<file path="src/rtl/s2_lane_feeder_if.sv">
// Bundle between the lane producers / s2 consumer side and s2_lane_feeder.
// master drives the input lanes and observes s2 inputs; slave is the feeder itself.
interface s2_lane_feeder_if #(
    parameter int unsigned N = 1
);
    logic [N-1:0] in_data0;
    logic [N-1:0] in_data1;
    logic [N-1:0] in_data2;
    logic [N-1:0] in_data3;
    logic [3:0]   in_valid;
    logic [3:0]   in_ready;

    logic [N-1:0] D0;
    logic [N-1:0] D1;
    logic [N-1:0] D2;
    logic [N-1:0] D3;
    logic         A1;
    logic         B1;
    logic         A0;
    logic         B0;
    logic         s2_clr;
    logic         out_valid;
    logic [1:0]   out_lane;

    modport master (
        output in_data0, in_data1, in_data2, in_data3, in_valid,
        input  in_ready,
        input  D0, D1, D2, D3, A1, B1, A0, B0, s2_clr, out_valid, out_lane
    );

    modport slave (
        input  in_data0, in_data1, in_data2, in_data3, in_valid,
        output in_ready,
        output D0, D1, D2, D3, A1, B1, A0, B0, s2_clr, out_valid, out_lane
    );
endinterface

</file>
<file path="src/rtl/s2_lane_feeder.sv">
// Four-lane one-deep buffer with round-robin pick, driving the select/clr pins of
// the registered 4:1 cell s2 and tagging which lane s2 will present next cycle.
module s2_lane_feeder #(
    parameter int unsigned N = 1
) (
    input logic              clk,
    input logic              clr_n,
    s2_lane_feeder_if.slave  bus
);

    logic [N-1:0] buf_q [4];
    logic [N-1:0] in_data [4];
    logic [3:0]   full_q;
    logic [3:0]   full_d;
    logic [1:0]   ptr_q;
    logic         out_valid_q;
    logic [1:0]   out_lane_q;

    logic         gv;
    logic [1:0]   g;
    logic [3:0]   grant_oh;
    logic [3:0]   ready;
    logic [3:0]   xfer;

    assign in_data[0] = bus.in_data0;
    assign in_data[1] = bus.in_data1;
    assign in_data[2] = bus.in_data2;
    assign in_data[3] = bus.in_data3;

    // Walk from the farthest offset down so the lane nearest ptr wins.
    always_comb begin
        gv = 1'b0;
        g  = ptr_q;
        for (int i = 3; i >= 0; i--) begin
            if (full_q[ptr_q + 2'(i)]) begin
                gv = 1'b1;
                g  = ptr_q + 2'(i);
            end
        end
    end

    always_comb begin
        grant_oh = 4'b0000;
        if (gv) begin
            grant_oh = 4'b0001 << g;
        end
    end

    // A granted lane drains this edge, so it may refill in the same cycle.
    assign ready  = clr_n ? (~full_q | grant_oh) : 4'b0000;
    assign xfer   = bus.in_valid & ready;
    assign full_d = (full_q & ~grant_oh) | xfer;

    always_ff @(posedge clk or negedge clr_n) begin
        if (!clr_n) begin
            for (int k = 0; k < 4; k++) begin
                buf_q[k] <= '0;
            end
            full_q      <= 4'b0000;
            ptr_q       <= 2'd0;
            out_valid_q <= 1'b0;
            out_lane_q  <= 2'd0;
        end else begin
            for (int k = 0; k < 4; k++) begin
                if (xfer[k]) begin
                    buf_q[k] <= in_data[k];
                end
            end
            full_q <= full_d;
            if (gv) begin
                ptr_q <= g + 2'd1;
            end
            out_valid_q <= gv;
            out_lane_q  <= gv ? g : 2'd0;
        end
    end

    assign bus.in_ready  = ready;
    assign bus.D0        = buf_q[0];
    assign bus.D1        = buf_q[1];
    assign bus.D2        = buf_q[2];
    assign bus.D3        = buf_q[3];

    // s2 decodes S1 = A1|B1 and S0 = A0&B0, so B1 is parked low and A0/B0 move together.
    assign bus.A1        = gv & g[1];
    assign bus.B1        = 1'b0;
    assign bus.A0        = gv & g[0];
    assign bus.B0        = gv & g[0];
    assign bus.s2_clr    = ~gv;
    assign bus.out_valid = out_valid_q;
    assign bus.out_lane  = out_lane_q;

endmodule

</file>
<file path="src/flat_wrapper.sv">
// flat-port wrapper written by rule: the top's interface ports become plain ports
module s2_lane_feeder_flat 
#(
    parameter int unsigned N = 1
)
  (clk, clr_n, bus_in_data0, bus_in_data1, bus_in_data2, bus_in_data3, bus_in_valid, bus_in_ready, bus_D0, bus_D1, bus_D2, bus_D3, bus_A1, bus_B1, bus_A0, bus_B0, bus_s2_clr, bus_out_valid, bus_out_lane);
  s2_lane_feeder_if #(.N(N)) bus_i ();
  input logic clk;
  input logic clr_n;
  input wire logic [$bits(bus_i.in_data0)-1:0] bus_in_data0;
  input wire logic [$bits(bus_i.in_data1)-1:0] bus_in_data1;
  input wire logic [$bits(bus_i.in_data2)-1:0] bus_in_data2;
  input wire logic [$bits(bus_i.in_data3)-1:0] bus_in_data3;
  input wire logic [$bits(bus_i.in_valid)-1:0] bus_in_valid;
  output wire logic [$bits(bus_i.in_ready)-1:0] bus_in_ready;
  output wire logic [$bits(bus_i.D0)-1:0] bus_D0;
  output wire logic [$bits(bus_i.D1)-1:0] bus_D1;
  output wire logic [$bits(bus_i.D2)-1:0] bus_D2;
  output wire logic [$bits(bus_i.D3)-1:0] bus_D3;
  output wire logic [$bits(bus_i.A1)-1:0] bus_A1;
  output wire logic [$bits(bus_i.B1)-1:0] bus_B1;
  output wire logic [$bits(bus_i.A0)-1:0] bus_A0;
  output wire logic [$bits(bus_i.B0)-1:0] bus_B0;
  output wire logic [$bits(bus_i.s2_clr)-1:0] bus_s2_clr;
  output wire logic [$bits(bus_i.out_valid)-1:0] bus_out_valid;
  output wire logic [$bits(bus_i.out_lane)-1:0] bus_out_lane;
  assign bus_i.in_data0 = bus_in_data0;
  assign bus_i.in_data1 = bus_in_data1;
  assign bus_i.in_data2 = bus_in_data2;
  assign bus_i.in_data3 = bus_in_data3;
  assign bus_i.in_valid = bus_in_valid;
  assign bus_in_ready = bus_i.in_ready;
  assign bus_D0 = bus_i.D0;
  assign bus_D1 = bus_i.D1;
  assign bus_D2 = bus_i.D2;
  assign bus_D3 = bus_i.D3;
  assign bus_A1 = bus_i.A1;
  assign bus_B1 = bus_i.B1;
  assign bus_A0 = bus_i.A0;
  assign bus_B0 = bus_i.B0;
  assign bus_s2_clr = bus_i.s2_clr;
  assign bus_out_valid = bus_i.out_valid;
  assign bus_out_lane = bus_i.out_lane;
  s2_lane_feeder #(.N(N)) u_core (.clk(clk), .clr_n(clr_n), .bus(bus_i));
endmodule
</file>
<file path="config.mk">
export PLATFORM = asap7
export DESIGN_NAME = s2_lane_feeder_flat
export DESIGN_NICKNAME = d
export VERILOG_FILES = /design/src/rtl/s2_lane_feeder_if.sv /design/src/rtl/s2_lane_feeder.sv /design/src/flat_wrapper.sv
export SDC_FILE = /design/constraint.sdc
export NUM_CORES = 1
export LEC_CHECK = 0
export ABC_AREA = 1
export ABC_CLOCK_PERIOD_IN_PS = 330
export BUFFER_PORTS_ARGS = -buffer_cell BUFx3_ASAP7_75t_R
export CORE_MARGIN = 1
export CORE_UTILIZATION = 50
export CORNER = TC
export CTS_CLUSTER_SIZE = 12
export DETAILED_ROUTE_END_ITERATION = 16
export GPL_TIMING_DRIVEN = 0
export PLACE_DENSITY = 0.78
export SLEW_MARGIN = 20
export SYNTH_ARGS = -nofsm -noshare
export SYNTH_HDL_FRONTEND = slang
export SYNTH_SLANG_ARGS = --single-unit
</file>
<file path="constraint.sdc">
# times in ps, capacitances in fF
create_clock -name clk -period 330 [get_ports clk]
set_input_delay 16.5 -clock clk [delete_from_list [all_inputs] [get_ports clk]]
set_output_delay 16.5 -clock clk [all_outputs]
set_load 0.5 [all_outputs]
</file>
==> results.sh, run 1 <==
export IMPL_worst_pin_slew_ps=57.0
export IMPL_clockBufferDepth=2
export IMPL_wl_m3_um=218
export IMPL_ys_ff_latch=13
export IMPL_maxSlewViolCount=0
export IMPL_seq_area_um2=4.93
export IMPL_multiInputGateArea_um2=9.80
export IMPL_numPortBuffers=24
export IMPL_viasPerCell=5.74
export IMPL_dp_final_hpwl_um=263
export IMPL_route_detailed_drc=0
export IMPL_relSlewSlack_pct=82.2
export IMPL_die_h_um=7.65
export IMPL_tns_ps=-339
export IMPL_start_util_pct=52.6
export IMPL_mostFrequentLayoutCell="BUFx3"
export IMPL_firstDrtPassIters=3
export IMPL_synthDistinctLibCells=23
export IMPL_ys_warn_count=1
export IMPL_crit_type="reg2out"
export IMPL_clock_sink_count=13
export IMPL_route_m4_wl_um=41
export IMPL_synthTopCellsByArea="DFFASRHQNx1 31%, OAI21x1 12%, NOR2x1 8.8%"
export IMPL_startpoint_type="flop"
export IMPL_gp_congestion=0.524
export IMPL_synth_area_leader_cell="DFFASRHQNx1"
export IMPL_outcome="finished, violations left"
export IMPL_grt_max_degree=14
export IMPL_cts_inserted_buffers=3
export IMPL_synth_avg_cell_area_um2=0.123
export IMPL_setup_viol_count_final=12
export IMPL_cts_htree_levels=1
export IMPL_cp_data_required_time_ps=314
export IMPL_synthesis_instances=130
export IMPL_drive_gt1_share_pct=42.6
export IMPL_fin_nets=213
export IMPL_highest_layer="M5"
export IMPL_hold_class="in2async"
export IMPL_ant_nets=0
export IMPL_rsz0062_at_grt="true"
export IMPL_max_cap_violations=0
export IMPL_n_antenna_cell=0
export IMPL_die_area_um2=58.5
export IMPL_placementRows=20
export IMPL_cts_root_buf="BUFx2"
export IMPL_drt_m2_wl_um=116
export IMPL_gr_total_overflow=0
export IMPL_core_area_um2=30.3
export IMPL_critical_path_arrival_ps=358
export IMPL_grt_pass1_vias=1361
export IMPL_wirelength_um=385
export IMPL_layout_worst_path_cycle_share_pct=114
export IMPL_final_cell_mix="44 x BUFx3, 20 x INVx1, 16 x OAI21x1, 16 x BUFx2"
export IMPL_yosysSeqAreaShare_pct=30.9
export IMPL_hold_viol_final=0
export IMPL_vias=1389
export IMPL_drtIter0Drc=16
export IMPL_path_max_fanout=5
export IMPL_setup_ws_ps=-44.7
export IMPL_fillers=139
export IMPL_grt_pass1_wl_um=619
export IMPL_clkLatencyLatePin_ps=43
export IMPL_clk_pin_slew_worst_paths_ps=26
export IMPL_finalNonFillerCells=242
export IMPL_final_setup_skew_ps=3.43
export IMPL_cp_end_kind="primary output"
export IMPL_whs_ps=3.88
export IMPL_violations="negative setup slack"
export IMPL_track_usage_pct=8.36
export IMPL_dp_cells=206
export IMPL_period_minus_slack_ps=375
export IMPL_fmax_mhz=2670
export IMPL_synth_top_area_share_pct=30.9
export IMPL_netlist_area_um2=16.0
export IMPL_die_x_um=7.65
export IMPL_cts_tree="done"
export IMPL_syn_to_final_growth_pct=47.9
export IMPL_rrSetupSlack_ps=-26
export IMPL_pin_count=26
export IMPL_post_drt_wl_per_cell_um=1.59
[layer usage]
layer / GRT usage [%] / vias to the layer above
M4: 2.54 / 16
M2: 15.8 / 726
M3: 19.9 / 113
M6: 0 / 0
M7: 0 / -
M5: 1.88 / 0
M1: - / 534
[cell families (layout without fill, tap and decap cells)]
group / count (synthesis) / in the layout / synth area share (%)
XOR/XNOR: 2 / 2 / 2.10
AO/OA/AOI/OAI: 33 / 33 / 23.9
buffers and inverters: 32 / 92 / 10.6
other: 2 / 14 / 0.548
AND/OR/NAND/NOR: 48 / 48 / 32.0
flip-flops: 13 / 13 / 30.9
[area by class of cell]
class / instances / share of cell area, %
Sequential cell: 13 / 20.9
Timing Repair Buffer: 56 / 20.9
Tap cell: 40 / 4.94
Buffer: 5 / 2.47
Multi-Input combinational cell: 83 / 41.5
Tie cell: 14 / 2.59
Clock buffer: 4 / 1.23
Inverter: 27 / 5.49
[cell usage after synthesis]
library cell and number:
INVx1 23, BUFx6f 1, AND2x2 1, NOR2x1 16
AND3x1 3, NAND2x1 15, NAND2x2 1, TIELOx1 1
OAI21x1 16, AO21x1 3, NOR2x2 1, NAND3x1 7
AO22x1 4, NOR3x1 3, BUFx3 1, XNOR2x1 1
BUFx2 3, TIEHIx1 1, AOI21x1 10, AND2x4 1
XOR2x2 1, INVx2 4, DFFASRHQNx1 13
[flip-flops by register name, indices dropped and copies added, names as in the netlist]
signal,cells
u_core.bus.D0,1
u_core.bus.D1,1
u_core.bus.D2,1
u_core.bus.D3,1
u_core.bus.out_lane,2
u_core.bus.out_valid,1
u_core.full_q,4
u_core.ptr_q,2
[worst max-delay path, stage by stage, from the launching register on]
cell         delay (ps)
DFFASRHQNx1          64
BUFx6f               26
BUFx12f              21
XOR2x2               46
OAI21x1              20
NAND2x1              18
AOI21x1              17
NOR3x1               30
OAI21x1              18
AOI21x1              25
BUFx3                25
[through the flow]
step           cell area (um^2)  util (%)  worst slack, ps
6_report                   23.6      77.9            -44.7
5_1_grt                    23.6      77.9            -55.4
4_1_cts                    23.2      76.3            -42.4
3_5_place_dp               19.8      65.1            -30.0
3_3_place_gp               19.8      65.1            -18.4
2_1_floorplan              16.5         -             2.01
[worst paths after layout]
kind / from / end / cells past startpoint
max in group asynchronous: clr_n / u_core.bus.D3 / 3
setup reg to reg: u_core.ptr_q[0] / u_core.bus.D0 / 15
hold reg to reg: u_core.bus.D3 / u_core.bus.D3 / 3
hold / removal: clr_n / u_core.bus.out_lane[0] / 3
min in group clk: bus_in_data3 / u_core.bus.D3 / 4
setup / recovery: u_core.ptr_q[0] / bus_in_ready[2] / 10
[timing repair]
item / CTS / global route
setup buffers: 18 / 5
hold buffers: 10 / 0
endpoints found under the hold margin: 21 / 0
endpoints found under the setup margin: 13 / 16
resized for setup: 12 / 5
gates cloned: 1 / 0
pin swaps: 20 / 12
Power of run 1 is not shown: default switching activity piles up to over one toggle a cycle in this logic, so the estimate is an artifact.
==> run 2: changes to the inputs <==
--- a/config.mk
+++ b/config.mk
@@ -14,7 +14,7 @@
 export CTS_CLUSTER_SIZE = 12
 export DETAILED_ROUTE_END_ITERATION = 16
 export GPL_TIMING_DRIVEN = 0
-export PLACE_DENSITY = 0.78
+export PLACE_DENSITY_LB_ADDON = 0.05
 export SLEW_MARGIN = 20
 export SYNTH_ARGS = -nofsm -noshare
 export SYNTH_HDL_FRONTEND = slang
==> run 2 against run 1 <==
Compared with the run above: the flow still finishes with violations (negative setup slack); core utilization increased by 0.14 points; routed wire length down 11%; first-iteration DRC count down 19%; hold slack gained 2.6 ps; largest cell class unchanged.
==> results.sh, run 2 (synthesis gave the netlist of run 1 again) <==
export IMPL_outcome="finished, violations left"
export IMPL_dp_final_hpwl_um=246
export IMPL_track_usage_pct=7.71
export IMPL_rrSetupSlack_ps=-13
export IMPL_violations="negative setup slack"
export IMPL_grt_max_degree=14
export IMPL_cp_end_kind="primary output"
export IMPL_cts_inserted_buffers=3
export IMPL_clk_pin_slew_worst_paths_ps=23
export IMPL_setup_ws_ps=-36.2
export IMPL_fin_nets=215
export IMPL_mostFrequentLayoutCell="BUFx3"
export IMPL_cts_root_buf="BUFx2"
export IMPL_fmax_mhz=2730
export IMPL_crit_top_cell="BUFx6f"
export IMPL_multiInputGateArea_um2=9.61
export IMPL_firstDrtPassIters=2
export IMPL_startpoint_type="flop"
export IMPL_r2r_cells=12
export IMPL_crit_end="bus_B0"
export IMPL_path_max_fanout=8
export IMPL_hold_class="in2async"
export IMPL_clockBufferDepth=2
export IMPL_vias=1334
export IMPL_regMostFlops="u_core.full_q"
export IMPL_pin_count=26
export IMPL_n_antenna_cell=0
export IMPL_fillers=144
export IMPL_design_area_um2=23.7
export IMPL_start_util_pct=52.6
export IMPL_grt_pass1_wl_um=576
export IMPL_seq_area_um2=4.93
export IMPL_syn_to_final_growth_pct=48.2
export IMPL_period_minus_slack_ps=366
export IMPL_cts_htree_levels=1
export IMPL_layout_worst_path_cycle_share_pct=111
export IMPL_crit_chain="BUFx6f -> BUFx12f -> XOR2x2 -> OAI21x1 -> NAND2x1 -> AOI21x1 -> OAI21x1 -> AND3x4 -> BUFx6f -> BUFx6f"
export IMPL_cts_tree="done"
export IMPL_numPortBuffers=24
export IMPL_crit_type="reg2out"
export IMPL_regToRegEndpoint="u_core.bus.D1"
export IMPL_gr_total_overflow=0
export IMPL_largest_register_ffs=4
export IMPL_cp_startpoint="u_core.ptr_q[0]"
export IMPL_post_drt_wl_per_cell_um=1.41
export IMPL_final_setup_skew_ps=2.99
export IMPL_cp_slowest_cell="DFFASRHQNx1"
export IMPL_ant_nets=0
export IMPL_relSlewSlack_pct=81.8
export IMPL_slowest_delay_ps=63
export IMPL_tns_ps=-230
export IMPL_drtIter0Drc=13
export IMPL_placementRows=20
export IMPL_grt_pass1_vias=1296
export IMPL_route_detailed_drc=0
export IMPL_wirelength_um=343
export IMPL_utilization_pct=78.0
export IMPL_die_area_um2=58.5
export IMPL_viasPerCell=5.47
export IMPL_maxSlewViolCount=0
export IMPL_hold_viol_final=0
export IMPL_drive_gt1_share_pct=41.2
export IMPL_clkLatencyLatePin_ps=42
export IMPL_worst_pin_slew_ps=58.3
export IMPL_final_cell_mix="46 x BUFx3, 20 x INVx1, 16 x OAI21x1, 16 x BUFx2, 14 x NAND2x1"
export IMPL_rsz0062_at_grt="true"
export IMPL_setup_viol_count_final=12
export IMPL_critical_path_arrival_ps=350
export IMPL_gp_congestion=0.501
export IMPL_max_cap_violations=0
export IMPL_die_h_um=7.65
export IMPL_cp_data_required_time_ps=314
export IMPL_r2r_start="u_core.ptr_q[0]"
export IMPL_dpl_cell_area_um2=19.8
export IMPL_die_x_um=7.65
export IMPL_core_area_um2=30.3
export IMPL_clock_sink_count=13
## run 2: cell types whose count changed in the layout (fill, tap and decap cells not counted), sizes merged
| cell | change |
|---|---|
| BUF | +2 |
## run 2: routing by layer
layer,track usage (%),routed length [um],up-vias,share of wire [%]
M6,0,0,0,0
M5,1.44,9,0,2.6
M2,15.4,117,722,34
M1,-,-,537,-
M3,17.5,187,60,55
M7,0,0,-,0
M4,2.76,28,15,8.2
## run 2: repair_timing
| item | in CTS | in global routing |
|---|---|---|
| pin swaps | 19 | 14 |
| hold buffers | 10 | 0 |
| setup buffers | 20 | 6 |
| resized for setup | 13 | 2 |
| setup endpoints to repair | 13 | 14 |
| endpoints found under the hold margin | 21 | 0 |
## run 2: worst min path at each step
| stage | from | end | slack, ps | cells after the start |
|---|---|---|---|---|
| after global placement | clr_n | u_core.bus.D0 | 18 | 1 |
| after detailed placement | clr_n | u_core.bus.D0 | 18 | 1 |
| after global routing | clr_n | u_core.bus.D3 | 6 | 3 |
| after floorplan | clr_n | u_core.bus.D0 | -5 | 0 |
| after CTS | clr_n | u_core.bus.D3 | 5 | 3 |
| final | clr_n | u_core.bus.out_valid | 7 | 3 |
## run 2: area by class of cell
| class | instances | share of cell area [%] |
|---|---|---|
| Tap cell | 40 | 4.93 |
| Timing Repair Buffer | 58 | 21.6 |
| Buffer | 5 | 2.71 |
| Inverter | 27 | 5.55 |
| Multi-Input combinational cell | 83 | 40.6 |
| Sequential cell | 13 | 20.8 |
| Clock buffer | 4 | 1.23 |
| Tie cell | 14 | 2.59 |
## run 2: through the flow
step                      hold slack, ps  cells  worst slack [ps]
after floorplan                    -4.66    142              2.01
after global placement              17.8    206             -22.1
after detailed placement            17.9    206             -28.1
after CTS                           5.44    240             -35.3
after global routing                6.12    244             -48.2
final                               6.52    244             -36.2
## run 2: critical path: cells and delay by family, from the launching register on
| kind | cells | cell delay [ps] |
|---|---|---|
| AO/OA/AOI/OAI | 3 | 66 |
| flip-flops | 1 | 63 |
| buffers and inverters | 4 | 78 |
| XOR/XNOR | 1 | 45 |
| AND/OR/NAND/NOR | 2 | 50 |
Power of run 2 is left out for the same reason.
==> run 3: changes to the inputs <==
--- a/config.mk
+++ b/config.mk
@@ -5,11 +5,10 @@
 export SDC_FILE = /design/constraint.sdc
 export NUM_CORES = 1
 export LEC_CHECK = 0
-export ABC_AREA = 1
 export ABC_CLOCK_PERIOD_IN_PS = 330
 export BUFFER_PORTS_ARGS = -buffer_cell BUFx3_ASAP7_75t_R
 export CORE_MARGIN = 1
-export CORE_UTILIZATION = 50
+export CORE_UTILIZATION = 47
 export CORNER = TC
 export CTS_CLUSTER_SIZE = 12
 export DETAILED_ROUTE_END_ITERATION = 16
==> run 3 against run 2 <==
Compared with the run above: the run now ends clean; register-to-register slack improved by 110 ps; cell count down 30%; via count shrank 30%; sequential share of layout area grew 9.0 points; critical path depth shrank 5; cell area shrank 30%; global-route usage shrank 1.9 points; non-clock buffer count down 26.
==> results.sh, run 3 <==
export IMPL_leakagePower_nw=11.6
export IMPL_ys_ff_latch=13
export IMPL_grt_pass1_wl_um=377
export IMPL_largest_register_ffs=4
export IMPL_final_cell_mix="25 x BUFx3, 13 x BUFx2, 13 x DFFASRHQNx1, 13 x TIEHIx1, 12 x INVx1"
export IMPL_rsz0062_at_grt="false"
export IMPL_setup_viol_count_final=0
export IMPL_synth_area_leader_cell="DFFASRHQNx1"
export IMPL_holdBufCountCts=4
export IMPL_p_seq_share_pct=26.0
export IMPL_whs_ps=4.17
export IMPL_hold_class="in2reg"
export IMPL_period_minus_slack_ps=276
export IMPL_design_area_um2=16.5
export IMPL_viasPerCell=5.43
export IMPL_cp_data_required_time_ps=314
export IMPL_core_area_um2=24.7
export IMPL_drtIter0Drc=24
export IMPL_cts_root_buf="BUFx2"
export IMPL_outcome="complete, no violations"
export IMPL_utilization_pct=67.0
export IMPL_placementRows=18
export IMPL_ys_warn_count=1
export IMPL_finalNonFillerCells=172
export IMPL_clockBufferDepth=2
export IMPL_cts_inserted_buffers=3
export IMPL_hold_viol_final=0
export IMPL_synth_comb_area_leader="compound AO/OA/AOI/OAI gates"
export IMPL_netlist_area_um2=12.3
export IMPL_post_drt_wl_per_cell_um=1.31
export IMPL_p_total_uw=333
export IMPL_cts_htree_levels=1
export IMPL_dp_cells=164
export IMPL_comb_power_share_pct=65.6
export IMPL_die_area_um2=50.5
export IMPL_p_sw_share_pct=38.6
export IMPL_synth_avg_cell_area_um2=0.133
export IMPL_relSlewSlack_pct=81.2
export IMPL_synthesis_instances=92
export IMPL_regMostFlops="u_core.full_q"
export IMPL_wirelength_um=226
export IMPL_dp_final_hpwl_um=173
export IMPL_numPortBuffers=24
export IMPL_synthDistinctLibCells=30
export IMPL_drive_gt1_share_pct=44.9
export IMPL_maxSlewViolCount=0
export IMPL_fin_nets=147
export IMPL_r2r_start="u_core.ptr_q[1]"
export IMPL_max_vdd_ir_drop_v=0.00678
export IMPL_gr_total_overflow=0
export IMPL_postCtsSetupRepairBufs=0
export IMPL_post_synth_xor_area_fraction_pct=0
export IMPL_r2r_cells=6
export IMPL_critical_path_arrival_ps=260
export IMPL_crit_end="bus_in_ready[2]"
export IMPL_clkLatencyLatePin_ps=43
export IMPL_max_cap_violations=0
export IMPL_min_delay_start="bus_in_data2"
export IMPL_die_x_um=7.11
export IMPL_synthArstFlopShare_pct=100
export IMPL_regToRegEndpoint="u_core.bus.D0"
export IMPL_grt_max_degree=14
export IMPL_final_setup_skew_ps=3.94
export IMPL_startpoint_type="flop"
export IMPL_setup_ws_ps=53.7
export IMPL_worst_pin_slew_ps=60.1
export IMPL_vias=934
export IMPL_cts_tree="done"
export IMPL_grt_pass1_vias=939
export IMPL_n_antenna_cell=0
export IMPL_p_int_uw=205
export IMPL_yosysMostFrequentCell="DFFASRHQNx1"
export IMPL_cp_startpoint="u_core.ptr_q[1]"
export IMPL_layout_worst_path_cycle_share_pct=83.7
export IMPL_firstDrtPassIters=2
export IMPL_start_util_pct=49.7
export IMPL_crit_type="reg2out"
export IMPL_syn_to_final_growth_pct=34.7
export IMPL_cp_end_kind="primary output"
export IMPL_path_max_fanout=10
export IMPL_dpl_cell_area_um2=15.9
export IMPL_synth_top_area_share_pct=40.2
export IMPL_pin_count=26
export IMPL_synth_ff_type="DFFASRHQNx1"
export IMPL_yosysSeqAreaShare_pct=40.2
export IMPL_synth_simple_area_share_pct=16.3
export IMPL_cellPowerDensity_nw_per_um2=20200
export IMPL_ant_nets=0
export IMPL_netlist_top_cells_count="13 x DFFASRHQNx1, 12 x INVx1, 11 x AO21x1"
export IMPL_synth_compound_area_share_pct=29.0
export IMPL_gp_congestion=0.504
export IMPL_die_h_um=7.11
export IMPL_clockPowerShare_pct=8.4
export IMPL_synthTopCellsByArea="DFFASRHQNx1 40%, AO21x1 7.8%, OAI21x1 4.8%"
export IMPL_track_usage_pct=5.85
export IMPL_route_detailed_drc=0
export IMPL_clk_pin_slew_worst_paths_ps=27
export IMPL_preCtsSetupSlack_ps=102
export IMPL_synth_fa_ha_area_share_pct=0
export IMPL_clock_sink_count=13
export IMPL_postCtsResizedCells=0
export IMPL_mostFrequentLayoutCell="BUFx3"
export IMPL_switching_power_uw=129
export IMPL_fmax_mhz=3620
export IMPL_tns_ps=0
export IMPL_rrSetupSlack_ps=94
## run 3: cell families (layout without fill, tap and decap cells)
family | Yosys count | after routing
AO/OA/AOI/OAI | 33 | 33
buffers and inverters | 23 | 55
AND/OR/NAND/NOR | 21 | 21
flip-flops | 13 | 13
other | 2 | 14
## run 3: worst min path at each step
stage                           end  cells after the start
global placement      u_core.bus.D3                      1
global route          u_core.bus.D2                      3
finish                u_core.bus.D2                      3
CTS                   u_core.bus.D2                      3
detailed placement  u_core.ptr_q[0]                      1
floorplan             u_core.bus.D0                      0
## run 3: cell type report
type	count	area (um^2)
fillers	153	8.15
multi-input cells	54	5.55
flip-flops and latches	13	4.93
repair buffers	28	2.39
well taps	36	1.05
plain buffers	9	1.01
inverters	14	0.685
tie cells	14	0.612
clock buffers	4	0.292
## run 3: power by group through the flow
| stage | Clock, mW | Combinational (mW) | Sequential, mW |
|---|---|---|---|
| final | 0.0279 | 0.219 | 0.0867 |
| after global routing | 0.0290 | 0.229 | 0.0880 |
| after CTS | 0.0277 | 0.220 | 0.0868 |
| after detailed placement | 0 | 0.218 | 0.0883 |
| after global placement | 0 | 0.216 | 0.0879 |
| after floorplan | 0 | 0.163 | 0.0871 |
## run 3: layer usage
metal  track usage (%)  vias up  wire length [um]  share of wire [%]
M7                   0        -                 0                  0
M6                   0        0                 0                  0
M5                2.39        0                12                5.3
M4                2.75       20                19                8.4
M3                12.1       49               112                 50
M2                11.3      492                81                 36
M1                   -      373                 -                  -
## run 3: worst max-delay path: stages, from the launching register on
cell	delay (ps)
DFFASRHQNx1	75
BUFx12f	30
AO22x1	27
AO221x1	41
AND2x2	25
BUFx3	17
(Power assumes the default switching activity.)
